--- src/rtl/axiline_input_loader.sv ---
// Packs a narrow element stream into full-width rows and double-buffers them for the
// Axiline accelerator. It also sequences the start/done pulses for one epoch.
module axiline_input_loader #(
    parameter int inputBitwidth  = 8,
    parameter int size           = 4,
    parameter int numUnit        = 1,
    parameter int logNumCycle    = 1,
    parameter int numCycle       = 2,
    parameter int sampleBitwidth = 16
) (
    input  logic                                  clk,
    input  logic                                  rst,
    input  logic                                  launch,
    input  logic [sampleBitwidth-1:0]             num_samples,
    input  logic [inputBitwidth-1:0]              s_data,
    input  logic                                  s_valid,
    output logic                                  s_ready,
    input  logic                                  w_ce,
    input  logic                                  x_ce,
    output logic [inputBitwidth*size*numUnit-1:0] data_in,
    output logic                                  start,
    output logic                                  done,
    output logic                                  busy,
    output logic                                  underrun
);
    localparam int ELEMS = size * numUnit;
    localparam int EW    = (ELEMS > 1) ? $clog2(ELEMS) : 1;
    localparam int CW    = sampleBitwidth + logNumCycle + 1;
    localparam logic [EW-1:0] LAST_ELEM   = EW'(ELEMS - 1);
    localparam logic [CW-1:0] NUM_CYCLE_C = CW'(numCycle);

    typedef enum logic [1:0] {IDLE, LOAD, RUN, DONE} state_t;

    state_t        state_reg, state_next;
    logic [1:0]    valid_reg;
    logic          fill_ptr_reg;
    logic          head_ptr_reg;
    logic [EW-1:0] elem_reg;
    logic [CW-1:0] rows_in_reg;
    logic [CW-1:0] rows_out_reg;
    logic [CW-1:0] rows_out_next;
    logic [CW-1:0] total_rows_reg;
    logic          underrun_reg;

    logic active;
    logic head_valid;
    logic ce;
    logic accept;
    logic row_last;
    logic consume;
    logic take_launch;

    assign active        = (state_reg == LOAD) || (state_reg == RUN);
    assign head_valid    = valid_reg[head_ptr_reg];
    assign ce            = w_ce | x_ce;
    assign s_ready       = active && !valid_reg[fill_ptr_reg] && (rows_in_reg < total_rows_reg);
    assign accept        = s_valid & s_ready;
    assign row_last      = accept && (elem_reg == LAST_ELEM);
    assign consume       = ce & head_valid;
    assign rows_out_next = rows_out_reg + CW'(consume);
    assign take_launch   = (state_reg == IDLE) && launch;

    assign start    = (state_reg == LOAD) && head_valid;
    assign done     = (state_reg == DONE);
    assign busy     = (state_reg != IDLE);
    assign underrun = underrun_reg;

    always_comb begin
        state_next = state_reg;
        case (state_reg)
            IDLE: if (launch) state_next = LOAD;
            LOAD: if (head_valid) state_next = RUN;
            // >= also catches a block finished by a consume taken while still in LOAD
            RUN:  if (rows_out_next >= total_rows_reg) state_next = DONE;
            DONE: state_next = IDLE;
            default: state_next = IDLE;
        endcase
    end

    always_ff @(posedge clk or negedge rst) begin
        if (!rst) begin
            state_reg      <= IDLE;
            valid_reg      <= '0;
            fill_ptr_reg   <= 1'b0;
            head_ptr_reg   <= 1'b0;
            elem_reg       <= '0;
            rows_in_reg    <= '0;
            rows_out_reg   <= '0;
            total_rows_reg <= '0;
            underrun_reg   <= 1'b0;
        end else begin
            state_reg <= state_next;
            if (take_launch) begin
                total_rows_reg <= NUM_CYCLE_C * (CW'(num_samples) + CW'(1));
                valid_reg      <= '0;
                fill_ptr_reg   <= 1'b0;
                head_ptr_reg   <= 1'b0;
                elem_reg       <= '0;
                rows_in_reg    <= '0;
                rows_out_reg   <= '0;
                underrun_reg   <= 1'b0;
            end else begin
                if (accept) begin
                    elem_reg <= row_last ? '0 : elem_reg + EW'(1);
                end
                // Fill and head never address the same buffer when both fire together.
                if (row_last) begin
                    valid_reg[fill_ptr_reg] <= 1'b1;
                    fill_ptr_reg            <= ~fill_ptr_reg;
                    rows_in_reg             <= rows_in_reg + CW'(1);
                end
                if (consume) begin
                    valid_reg[head_ptr_reg] <= 1'b0;
                    head_ptr_reg            <= ~head_ptr_reg;
                    rows_out_reg            <= rows_out_next;
                end else if (ce) begin
                    underrun_reg <= 1'b1;
                end
            end
        end
    end

    // One storage lane per element slot; the payload needs no reset because valid bits gate it.
    for (genvar gi = 0; gi < ELEMS; gi++) begin : g_lane
        logic [inputBitwidth-1:0] lane_reg [2];

        always_ff @(posedge clk) begin
            if (accept && (elem_reg == EW'(gi))) begin
                lane_reg[fill_ptr_reg] <= s_data;
            end
        end

        assign data_in[gi*inputBitwidth +: inputBitwidth] =
            head_valid ? lane_reg[head_ptr_reg] : '0;
    end

endmodule

--- config.mk ---
export PLATFORM = ihp-sg13g2
export DESIGN_NAME = axiline_input_loader
export DESIGN_NICKNAME = d
export VERILOG_FILES = /design/src/rtl/axiline_input_loader.sv
export SDC_FILE = /design/constraint.sdc
export NUM_CORES = 1
export LEC_CHECK = 0
export ABC_AREA = 1
export CORE_ASPECT_RATIO = 1.2
export CORE_MARGIN = 17
export CORE_UTILIZATION = 50
export DETAILED_ROUTE_END_ITERATION = 10
export DONT_BUFFER_PORTS = 1
export PLACE_DENSITY = 0.68
export REMOVE_ABC_BUFFERS = 1
export SLEW_MARGIN = 25
export SYNTH_ARGS = -nofsm -noshare
export SYNTH_HDL_FRONTEND = slang
export SYNTH_SLANG_ARGS = --single-unit
--- constraint.sdc ---
create_clock -name clk -period 4.65 [get_ports clk]
set_clock_uncertainty 0.1 [all_clocks]
set_input_delay 0.6975 -clock clk [delete_from_list [all_inputs] [get_ports clk]]
set_output_delay 0.6975 -clock clk [all_outputs]
set_load 0.1 [all_outputs]
==> results by group, run 1 <==
STA
  • Final period utilization: 67.5%
  • Total negative slack: 0 ns
  • Fmax: 319 MHz
  • Slew @ Worst Pin: 0.907 ns
  • Final Max Slew Viols: 0
  • RSZ-0062 raised after global routing: no
  • # setup viols final: 0
  • Final hold vios: 0
  • Pins over their fanout limit: 1
  • Slew margin rel.: 63.8%
  • Final worst path period need: 3.14 ns

Route
  • Total length of routed wires: approximately 21 mm
  • Initial DRC Count: 295
  • DRC errors left: 0
  • Routed wire per std cell: 22.5 um
  • Antenna Nets Post-Route: 0
  • WL Metal2: roughly 12 mm
  • Vias post-DR: roughly 5500
  • Routed length on Metal4: 745 um
  • TritonRoute pass-1 iters: 4
  • Routed wl Metal3: 8.72 mm
  • Vias per std cell: 5.86

Place
  • RePlAce Congestion: around 0.50
  • Port buffer count: 0
  • Dpl cells: 883
  • Hpwl dp: 15.5 mm

Synth
  • Cell Area, Synth: around 0.012 mm2
  • Yosys top cell area share: 53.1%
  • Cells after Synth: 807
  • Yosys top cell by area: dfrbpq_1
  • Seq cells post-synth: 126
  • Netlist cell types: 28
  • Top cells by area, synth: dfrbpq_1 53%, nand2_1 13%, o21ai_1 6.8%
  • Sequential area share after synthesis: between 50% and 60%
  • Warnings, synthesis: 1
  • Mean Syn Cell Area: between 10 and 15 um2

Clocking
  • Total CTS buffers: between 40 and 50
  • Worst-skew pair later-pin latency: 0.36 ns
  • Hold-fix buffers, CTS: 0
  • Clock transition at path regs: 0.02 ns
  • Clk buf depth: 3
  • CTS resizes: 0
  • Post-CTS Setup Inserts: 0
  • H-Tree Depth: 5
  • CTS sink count: approximately 130
  • Clk root buf: buf_8
  • CTS tree: built

Worst setup path
  • Setup Crit Path Kind: flop to output port
  • Nature of the critical path startpoint: flop
  • Max FO, Critical Path: 8
  • Crit end category: output port
  • Critical path required time: 3.85 ns
  • CP arrival: 2.34 ns

Final layout
  • FF+latch area: 0.00617 mm2
  • Antenna cells: 0
  • Final net count: 964
  • Final cell count without fillers: 934
  • Util after Layout: approximately 60%
  • Fill count: 1229
  • Max FFs per register: 64
  • Area delta synth->final: 17.3%
  • Share of layout cells above drive strength 1: 6.32%
  • Area of the multi-input gates: 0.00464 mm2

Floorplan
  • Initial core utilization: about half
  • # rows: 43
  • Full die area: 0.0348 mm2
  • I/O pin cnt: 67
  • Die height: 201 um
  • Core ar.: 0.0225 mm2
  • Die width: 173 um
  • Tap Count: 0

Hold path
  • Worst hold-check path type: flop to flop

Power and ir drop
  • P_int: 0.00318 W
  • PwrDens: ~310 mW/mm2
  • Switching Power: 0.00111 W
  • Seq pwr share: 49.0%
  • Combinational power share: 17.7%
  • Pleak: roughly 630 nW
  • VDD IR max: approximately 0.0058 V
  • Clock group share of total power: 33.2%
  • Sw Ratio: 25.9%

GRT
  • First-pass GRT wire length: between 30 and 40 mm
  • Number of global-route vias before repair: roughly 5500
  • Global route total overflow: 0
  • Largest net degree at the start of global routing: 63
  • Initial antenna violation count: 0
  • Global Route Usage Sum: about 8.3%

Job
  • Max Cap Viol: 0

Run status
  • Status: finished, violations left
  • Failing checks: max-fanout violations
-- kinds of logic after synthesis --
family                    count (synthesis)  synth area share [%]
DFF                                     126                  53.1
AOI/OAI and AO/OA                       159                  12.7
and+or+nand+nor                         384                  25.9
xor gates and xnor gates                 11                  1.37
other                                     1                0.0624
buffers and inverters                   126                  6.90
-- cell usage after synthesis --
cell      count
nor2_1       80
xnor2_1       8
buf_2         1
nor2_2        3
nand2_2       3
inv_1        96
nand2b_1      4
a22oi_1      11
inv_8         1
buf_1        25
nor4_1        2
nand2_1     211
and2_1        6
nand3_1      30
dfrbpq_1    126
o21ai_1      87
a221oi_1      2
a21oi_1      59
tiehi         1
xor2_1        3
nand3b_1      1
nor2b_1      10
nand4_1       8
and3_1        2
buf_8         3
nor3_1       21
or2_2         1
nor3_2        2
-- worst max-delay path, stage by stage (launching register included) --
cell and delay, ns:
dfrbpq_1 0.25, buf_1 0.23, inv_8 0.06, buf_1 0.17, buf_1 0.16, buf_1 0.17, buf_1 0.18, nand2_1 0.08
a21oi_1 0.66
-- layer usage --
metal / vias up / track usage (%) / share of wire, %
Metal1: 2885 / - / -
Metal2: 2469 / 22.5 / 55
Metal3: 119 / 12.3 / 42
Metal4: 0 / 0 / 3.5
Metal5: - / 0 / 0
-- power groups by stage --
stage	combinational [W]	clock, W	sequential (W)
floorplan	0.000573	0	0.00208
global placement	0.000733	0	0.00211
detailed placement	0.000756	0	0.00211
CTS	0.000763	0.00144	0.00210
global route	0.000853	0.00148	0.00213
finish	0.000759	0.00143	0.00210
-- worst paths after layout --
| check | from | end | slack [ns] | cells after the start |
|---|---|---|---|---|
| max | head_ptr_reg$_DFFE_PN0P_ | data_in[22] | 1.51 | 8 |
| min in group asynchronous | rst | total_rows_reg[13]$_DFFE_PN0P_ | 0.34 | 0 |
| min | g_lane[3].lane_reg[1][2]$_DFFE_PP_ | g_lane[3].lane_reg[1][2]$_DFFE_PP_ | 0.19 | 2 |
| max reg2reg | total_rows_reg[3]$_DFFE_PN0P_ | rows_in_reg[16]$_DFFE_PN0P_ | 1.74 | 23 |
| min reg2reg | g_lane[3].lane_reg[1][2]$_DFFE_PP_ | g_lane[3].lane_reg[1][2]$_DFFE_PP_ | 0.19 | 2 |
| max in group asynchronous | rst | total_rows_reg[1]$_DFFE_PN0P_ | 4.07 | 0 |
-- through the flow --
| step | setup slack [ns] | area, um2 | hold slack (ns) | power (W) |
|---|---|---|---|---|
| 6_report | 1.51 | 13600 | 0.187 | 0.00429 |
| 4_1_cts | 1.47 | 13600 | 0.189 | 0.00430 |
| 3_5_place_dp | 1.77 | 12100 | 0.181 | 0.00287 |
| 2_1_floorplan | 1.74 | 11800 | 0.168 | 0.00265 |
| 3_3_place_gp | 1.86 | 12100 | 0.178 | 0.00284 |
| 5_1_grt | 1.34 | 13600 | 0.195 | 0.00447 |
-- area by class of cell --
class / count / area share (%)
multi-input combinational: 554 / 34.0
clock buffer: 49 / 11.0
clock inverter: 2 / 0.0798
inverter: 97 / 3.96
timing repair buffer: 42 / 2.23
tie: 64 / 3.40
sequential: 126 / 45.2
-- cell usage in the layout, fill, tap and decap left out --
| cell type | n |
|---|---|
| nand2_1 | 211 |
| and2_1 | 6 |
| nor3_2 | 2 |
| a22oi_1 | 11 |
| and3_1 | 2 |
| nor2_1 | 80 |
| o21ai_1 | 87 |
| nand3_1 | 30 |
| nand2_2 | 3 |
| nor3_1 | 21 |
| nor2_2 | 3 |
| a21oi_1 | 59 |
| a221oi_1 | 2 |
| inv_8 | 1 |
| tiehi | 64 |
| nand2b_1 | 4 |
| nor2b_1 | 10 |
| nor4_1 | 2 |
| dfrbpq_1 | 126 |
| inv_1 | 98 |
| xor2_1 | 3 |
| buf_1 | 42 |
| buf_16 | 16 |
| nand4_1 | 8 |
| buf_8 | 33 |
| or2_2 | 1 |
| nand3b_1 | 1 |
| xnor2_1 | 8 |
No activity file was read; power rests on OpenSTA's default activity.
==> run 2: changes to the inputs <==
ABC_AREA = 0   (was 1)
PLACE_DENSITY = 0.67   (was 0.68)
clock period = 3.2 ns   (was 4.65 ns; I/O delays follow)
==> run 2 against run 1 <==
  * The run still ends with max-fanout violations unresolved
  * Highest routed layer is now Metal5
  * Final cell count increased by 2.1%
  * Via count increased by 10%
  * Flip-flop and latch count unchanged
  * Clock power increased by 45%
  * Clock-buffer cell count unchanged
  * First-iteration DRC count increased by 65%
  * Combinational power increased by 92%
  * Total power increased by 54%
  * Critical endpoint is now data_in[9]
  * Largest power group unchanged
==> results by group, run 2 <==
Clocking
  • Worst-skew pair later-pin latency: 0.36 ns (about the same)
  • Clk root buf: buf_8
  • CTS sink count: 126 (unchanged)
  • Clock transition at path regs: 0.02 ns (about the same)
  • Total CTS buffers: 49 (unchanged)
  • Post-CTS Setup Inserts: 0 (unchanged)
  • Clk buf depth: 3 (unchanged)
  • CTS tree: built
  • Hold-fix buffers, CTS: 0 (unchanged)
  • H-Tree Depth: 5 (unchanged)
  • CTS resizes: 0 (unchanged)

Route
  • Antenna Nets Post-Route: 0 (unchanged)
  • Vias per std cell: 6.31 (+7.7%)
  • TritonRoute pass-1 iters: 4 (unchanged)
  • Total length of routed wires: 24.3 mm (+16%)
  • DRC errors left: 0 (unchanged)
  • Routed wire per std cell: 25.5 um (+13%)
  • Vias post-DR: 6020 (+10%)
  • Initial DRC Count: 487 (+65%)

Worst setup path
  • Nature of the critical path startpoint: flop
  • Crit end category: output port
  • Setup Crit Path Kind: flop to output port
  • Max FO, Critical Path: 8 (unchanged)
  • CP arrival: 1.87 ns (-0.47 ns)
  • Critical path required time: 2.62 ns (-1.23 ns)

Synth
  • Top cells by area, synth: dfrbpq_1 45%, mux2_1 11%, nor2_1 5.3%
  • Cell Area, Synth: 0.0136 mm2 (+17%)
  • Cells after Synth: 846 (+4.8%)
  • Yosys top cell by area: dfrbpq_1
  • Most frequent cells after synthesis: 126 x dfrbpq_1, 100 x nor2_1, 82 x mux2_1
  • Seq cells post-synth: 126 (unchanged)
  • Yosys top cell area share: 45.3% (-7.7 points)
  • Sequential area share after synthesis: 45.3% (-7.7 points)
  • Netlist cell types: 34 (+21%)
  • Mean Syn Cell Area: 16.1 um2 (+12%)
  • Most frequent cell after synthesis: dfrbpq_1
  • Synth Flop Type: dfrbpq_1
  • Warnings, synthesis: 1 (unchanged)

STA
  • Slew margin rel.: 66.4% (+2.6 points)
  • Pins over their fanout limit: 1 (unchanged)
  • Final Max Slew Viols: 0 (unchanged)
  • Final worst path period need: 2.45 ns
  • Total negative slack: 0 ns (unchanged)
  • Final setup margin: 0.752 ns (-0.759 ns)
  • Final hold vios: 0 (unchanged)
  • # setup viols final: 0 (unchanged)
  • Slew @ Worst Pin: 0.843 ns (-0.0646 ns)
  • Fmax: 409 MHz
  • Final period utilization: 76.5%
  • RSZ-0062 raised after global routing: no

Power and ir drop
  • P_int: 0.00491 W (+54%)
  • Pleak: 804 nW (+28%)
  • VDD IR max: 0.00427 V (-26%)
  • Switching Power: 0.00170 W (+53%)
  • Combinational power share: 22.1% (+4.4 points)
  • Clock group share of total power: 31.3% (-1.9 points)
  • Sw Ratio: 25.7% (-0.15 points)
  • Seq pwr share: 46.6% (-2.4 points)
  • PwrDens: 431 mW/mm2 (+37%)

GRT
  • Initial antenna violation count: 0 (unchanged)
  • Global route total overflow: 0 (unchanged)
  • Global Route Usage Sum: 8.34% (about the same)
  • First-pass GRT wire length: 38.9 mm (+15%)
  • Largest net degree at the start of global routing: 63 (unchanged)
  • Number of global-route vias before repair: 5944 (+8.4%)

Final layout
  • Share of layout cells above drive strength 1: 5.66% (-0.66 points)
  • Leading cell type in the layout, fill and taps excluded: dfrbpq_1
  • Area delta synth->final: 12.4%
  • Antenna cells: 0 (unchanged)
  • Final net count: 984 (+2.1%)
  • Max FFs per register: 64 (unchanged)
  • Most frequent cells in the layout: 126 x dfrbpq_1, 100 x nor2_1, 82 x mux2_1, 81 x buf_1, 64 x tiehi

Place
  • Hpwl dp: 18.3 mm (+18%)
  • RePlAce Congestion: 0.496 (-1.5%)
  • Setup WS pre-CTS: 0.927 ns (-0.840 ns)
  • Port buffer count: 0 (unchanged)

Floorplan
  • # rows: 47 (+9.3%)
  • I/O pin cnt: 67 (unchanged)
  • Initial core utilization: 51.0% (-0.56 points)
  • Core ar.: 0.0267 mm2 (+18%)
  • Tap Count: 0 (unchanged)
  • Full die area: 0.0397 mm2 (+14%)
  • Die width: 185 um (+6.6%)
  • Die height: 215 um (+6.8%)

Run status
  • Status: finished, violations left
  • Failing checks: max-fanout violations

Hold path
  • Worst hold-check path type: primary input to flop

Job
  • Max Cap Viol: 0 (unchanged)
-- run 2: layout make-up --
type                    instances  area [um2]
clock buffers                  49        1500
clock inverters                 2        10.9
fillers                      1421       11400
inverters                      44         245
multi-input cells             588        6320
flip-flops and latches        126        6170
tie cells                      64         464
repair buffers                 81         588
-- run 2: layer usage --
metal | wire length, um | GRT usage, %
Metal5 | 6 | 0
Metal4 | 984 | 0.373
Metal2 | 13400 | 22.3
Metal3 | 9880 | 11.9
-- run 2: final timing paths --
kind | start | end | slack, ns | depth (start not counted)
min reg2reg | g_lane[1].lane_reg[0][1]$_DFFE_PP_ | g_lane[1].lane_reg[0][1]$_DFFE_PP_ | 0.21 | 1
min in group asynchronous | rst | rows_out_reg[17]$_DFFE_PN0P_ | 0.12 | 0
max reg2reg | state_reg[1]$_DFFE_PN0P_ | g_lane[1].lane_reg[1][2]$_DFFE_PP_ | 0.97 | 10
max | head_ptr_reg$_DFFE_PN0P_ | data_in[9] | 0.75 | 7
min | num_samples[0] | total_rows_reg[1]$_DFFE_PN0P_ | 0.10 | 1
max in group asynchronous | rst | rows_in_reg[14]$_DFFE_PN0P_ | 2.82 | 0
-- run 2: stage by stage --
stage / hold WS [ns] / instance area (um2) / utilization, % / power [W] / std cells
after floorplan: 0.181 / 13200 / - / 0.00415 / 822
after global placement: 0.206 / 13800 / 51.7 / 0.00450 / 903
after global routing: 0.0888 / 15300 / 57.3 / 0.00689 / 954
after CTS: 0.0862 / 15300 / 57.3 / 0.00663 / 954
after detailed placement: 0.207 / 13800 / 51.7 / 0.00455 / 903
final: 0.101 / 15300 / 57.3 / 0.00660 / 954
-- run 2: power groups by stage --
stage / clock network, W / registers [W] / logic, W
6_report: 0.00207 / 0.00308 / 0.00146
5_1_grt: 0.00216 / 0.00312 / 0.00161
2_1_floorplan: 0 / 0.00305 / 0.00110
3_3_place_gp: 0 / 0.00308 / 0.00142
3_5_place_dp: 0 / 0.00309 / 0.00145
4_1_cts: 0.00208 / 0.00308 / 0.00147
-- run 2: logic make-up after synthesis --
| logic type | count (synthesis) | synth area share (%) |
|---|---|---|
| muxes | 82 | 10.9 |
| DFF | 126 | 45.3 |
| other | 1 | 0.0533 |
| xor gates and xnor gates | 38 | 4.05 |
| buffers and inverters | 131 | 8.20 |
| AOI/OAI and AO/OA | 139 | 10.1 |
| and+or+nand+nor | 329 | 21.3 |
-- run 2: worst max-delay path, cell delays in order, from the launching register on --
cell	delay (ns)
dfrbpq_1	0.23
buf_1	0.19
buf_1	0.19
buf_1	0.19
buf_1	0.19
a21oi_1	0.10
nor2_1	0.06
buf_1	0.36
==> run 3: changes to the inputs <==
clock period = 2.5 ns   (was 3.2 ns; I/O delays follow)
==> run 3 against run 2 <==
  * The flow still finishes with violations (max-fanout violations)
  * Combinational power increased by 31%
  * Non-clock buffer count increased by 6
  * Cell area grew 0.66%
  * Flip-flop and latch count did not move
  * Critical path depth up 1
  * Via count grew 1.7%
  * Hold slack got worse by 0.093 ns
  * Worst setup slack got worse by 0.58 ns
  * First-iteration DRC count fell by 25%
  * Register-to-register slack got worse by 0.61 ns
==> results by group, run 3 (synthesis gave the netlist of run 2 again) <==
Run status
  • Status: finished, violations left
  • Failing checks: max-fanout violations

Final layout
  • Share of layout cells above drive strength 1: 7.81% (+2.2 points)
  • Most frequent cells in the layout: 126 x dfrbpq_1, 100 x nor2_1, 82 x mux2_1, 65 x buf_1, 64 x tiehi
  • Leading cell type in the layout, fill and taps excluded: dfrbpq_1
  • Area of the multi-input gates: 0.00632 mm2 (unchanged)
  • Max FFs per register: 64 (unchanged)
  • Fill count: 1419 (-0.14%)
  • Final net count: 990 (+0.61%)
  • Antenna cells: 0 (unchanged)
  • Area delta synth->final: 13.2%
  • FF+latch area: 0.00617 mm2 (unchanged)

Route
  • Routed wl Metal3: 10.2 mm (+2.7%)
  • WL Metal2: 14.2 mm (+5.3%)
  • TritonRoute pass-1 iters: 4 (unchanged)
  • Routed wire per std cell: 26.3 um (+3.1%)
  • Vias post-DR: 6121 (+1.7%)
  • Total length of routed wires: 25.2 mm (+3.7%)
  • Initial DRC Count: 366 (-25%)
  • Routed length on Metal4: 898 um (-8.7%)
  • Antenna Nets Post-Route: 0 (unchanged)
  • DRC errors left: 0 (unchanged)
  • Vias per std cell: 6.38 (+1.0%)

STA
  • Final Max Slew Viols: 0 (unchanged)
  • Pins over their fanout limit: 1 (unchanged)
  • Final period utilization: ~93%
  • Worst-case hold slack: 0.00868 ns (-0.0928 ns)
  • Final worst path period need: 2.32 ns
  • Slew margin rel.: 67.8% (+1.4 points)
  • # setup viols final: 0 (unchanged)
  • Fmax: 430 MHz
  • Final hold vios: 0 (unchanged)
  • Total negative slack: 0 ns (unchanged)
  • Slew @ Worst Pin: 0.807 ns (-0.0362 ns)
  • RSZ-0062 raised after global routing: no

Floorplan
  • Core ar.: 0.0267 mm2 (unchanged)
  • Initial core utilization: 51.0% (unchanged)
  • Tap Count: 0 (unchanged)
  • # rows: 47 (unchanged)
  • Die height: 215 um (unchanged)
  • Die width: 185 um (unchanged)
  • I/O pin cnt: 67 (unchanged)
  • Full die area: 0.0397 mm2 (unchanged)

Clocking
  • CTS tree: built
  • Post-CTS Setup Inserts: 0 (unchanged)
  • Worst-skew pair later-pin latency: 0.37 ns (about the same)
  • H-Tree Depth: 5 (unchanged)
  • Clk root buf: buf_8
  • CTS sink count: 126 (unchanged)
  • Clk buf depth: 3 (unchanged)
  • Total CTS buffers: 49 (unchanged)
  • Clock transition at path regs: 0.03 ns (about the same)

Power and ir drop
  • VDD IR max: 0.00624 V (+46%)
  • Pleak: 798 nW (-0.69%)
  • PwrDens: 553 mW/mm2 (+28%)

Worst setup path
  • Setup Crit Path Kind: flop to output port
  • Critical path required time: 2.03 ns (-0.59 ns)
  • FF-to-FF path depth: 9 (-1)
  • CP arrival: 1.85 ns (-0.02 ns)
  • Max FO, Critical Path: 8 (unchanged)
  • Nature of the critical path startpoint: flop
  • Crit end category: output port

Place
  • RePlAce Congestion: 0.507 (+2.3%)
  • Hpwl dp: 18.6 mm (+1.8%)
  • Port buffer count: 0 (unchanged)

GRT
  • First-pass GRT wire length: 39.5 mm (+1.5%)
  • Initial antenna violation count: 0 (unchanged)
  • Global route total overflow: 0 (unchanged)
  • Number of global-route vias before repair: 6006 (+1.0%)
  • Global Route Usage Sum: 8.58% (+0.24 points)
  • Largest net degree at the start of global routing: 63 (unchanged)

Hold path
  • Worst hold-check path type: primary input to asynchronous set/reset pin

Job
  • Max Cap Viol: 0 (unchanged)
run 3: cell types whose count changed in the layout (fill, tap and decap cells not counted):
| cell | previous run | this run |
|---|---|---|
| buf_2 | 0 | 19 |
| buf_1 | 81 | 65 |
| dlygate4sd3_1 | 0 | 1 |
| buf_4 | 0 | 2 |
run 3: area by class of cell:
type                    count  share of cell area (%)
multi-input cells         588                    41.0
flip-flops and latches    126                    40.1
clock buffers              49                    9.76
repair buffers             87                    4.48
tie cells                  64                    3.02
inverters                  44                    1.59
clock inverters             2                  0.0707
run 3: critical path, cell delays in order, from the launching register on:
cell and delay [ns]:
dfrbpq_1 0.23, buf_1 0.17, buf_1 0.18, buf_1 0.18, buf_1 0.17, buf_1 0.17, a21oi_1 0.09, nor2_1 0.07
buf_2 0.22
run 3: where the power goes:
| group | internal (W) | total [W] | switching, W |
|---|---|---|---|
| combinational | 0.000785 | 0.00191 | 0.00112 |
| clock | 0.00190 | 0.00267 | 0.000771 |
| sequential | 0.00361 | 0.00394 | 0.000321 |
run 3: timing repair:
action / CTS / global route
resized for setup: 0 / 3
hold endpoints to repair: 1 / 0
hold buffers: 1 / 0
endpoints found under the setup margin: 0 / 3
run 3: layer usage:
| layer | track usage, % | vias up | share of wire, % |
|---|---|---|---|
| Metal5 | 0 | - | 0.040 |
| Metal2 | 23.2 | 2812 | 56 |
| Metal4 | 0.226 | 4 | 3.6 |
| Metal1 | - | 3119 | - |
| Metal3 | 12.1 | 186 | 40 |
run 3: through the flow:
stage	setup WS (ns)	total power (W)	cell area, um2	util, %	std cells
3_3_place_gp	0.347	0.00577	13900	51.9	908
5_1_grt	0.00453	0.00886	15400	57.7	960
3_5_place_dp	0.358	0.00584	13900	51.9	908
4_1_cts	0.0787	0.00853	15400	57.7	960
2_1_floorplan	-0.418	0.00531	13200	-	822
6_report	0.177	0.00851	15400	57.7	960
run 3: final timing paths:
check	start	to	slack [ns]
min in group clk	s_data[0]	g_lane[3].lane_reg[0][0]$_DFFE_PP_	0.04
setup / recovery	head_ptr_reg$_DFFE_PN0P_	data_in[30]	0.18
hold / removal	rst	rows_out_reg[17]$_DFFE_PN0P_	0.009
setup reg to reg	total_rows_reg[17]$_DFFE_PN0P_	g_lane[2].lane_reg[1][0]$_DFFE_PP_	0.36
max in group asynchronous	rst	rows_in_reg[0]$_DFFE_PN0P_	2.24
hold reg to reg	g_lane[3].lane_reg[0][2]$_DFFE_PP_	g_lane[3].lane_reg[0][2]$_DFFE_PP_	0.21
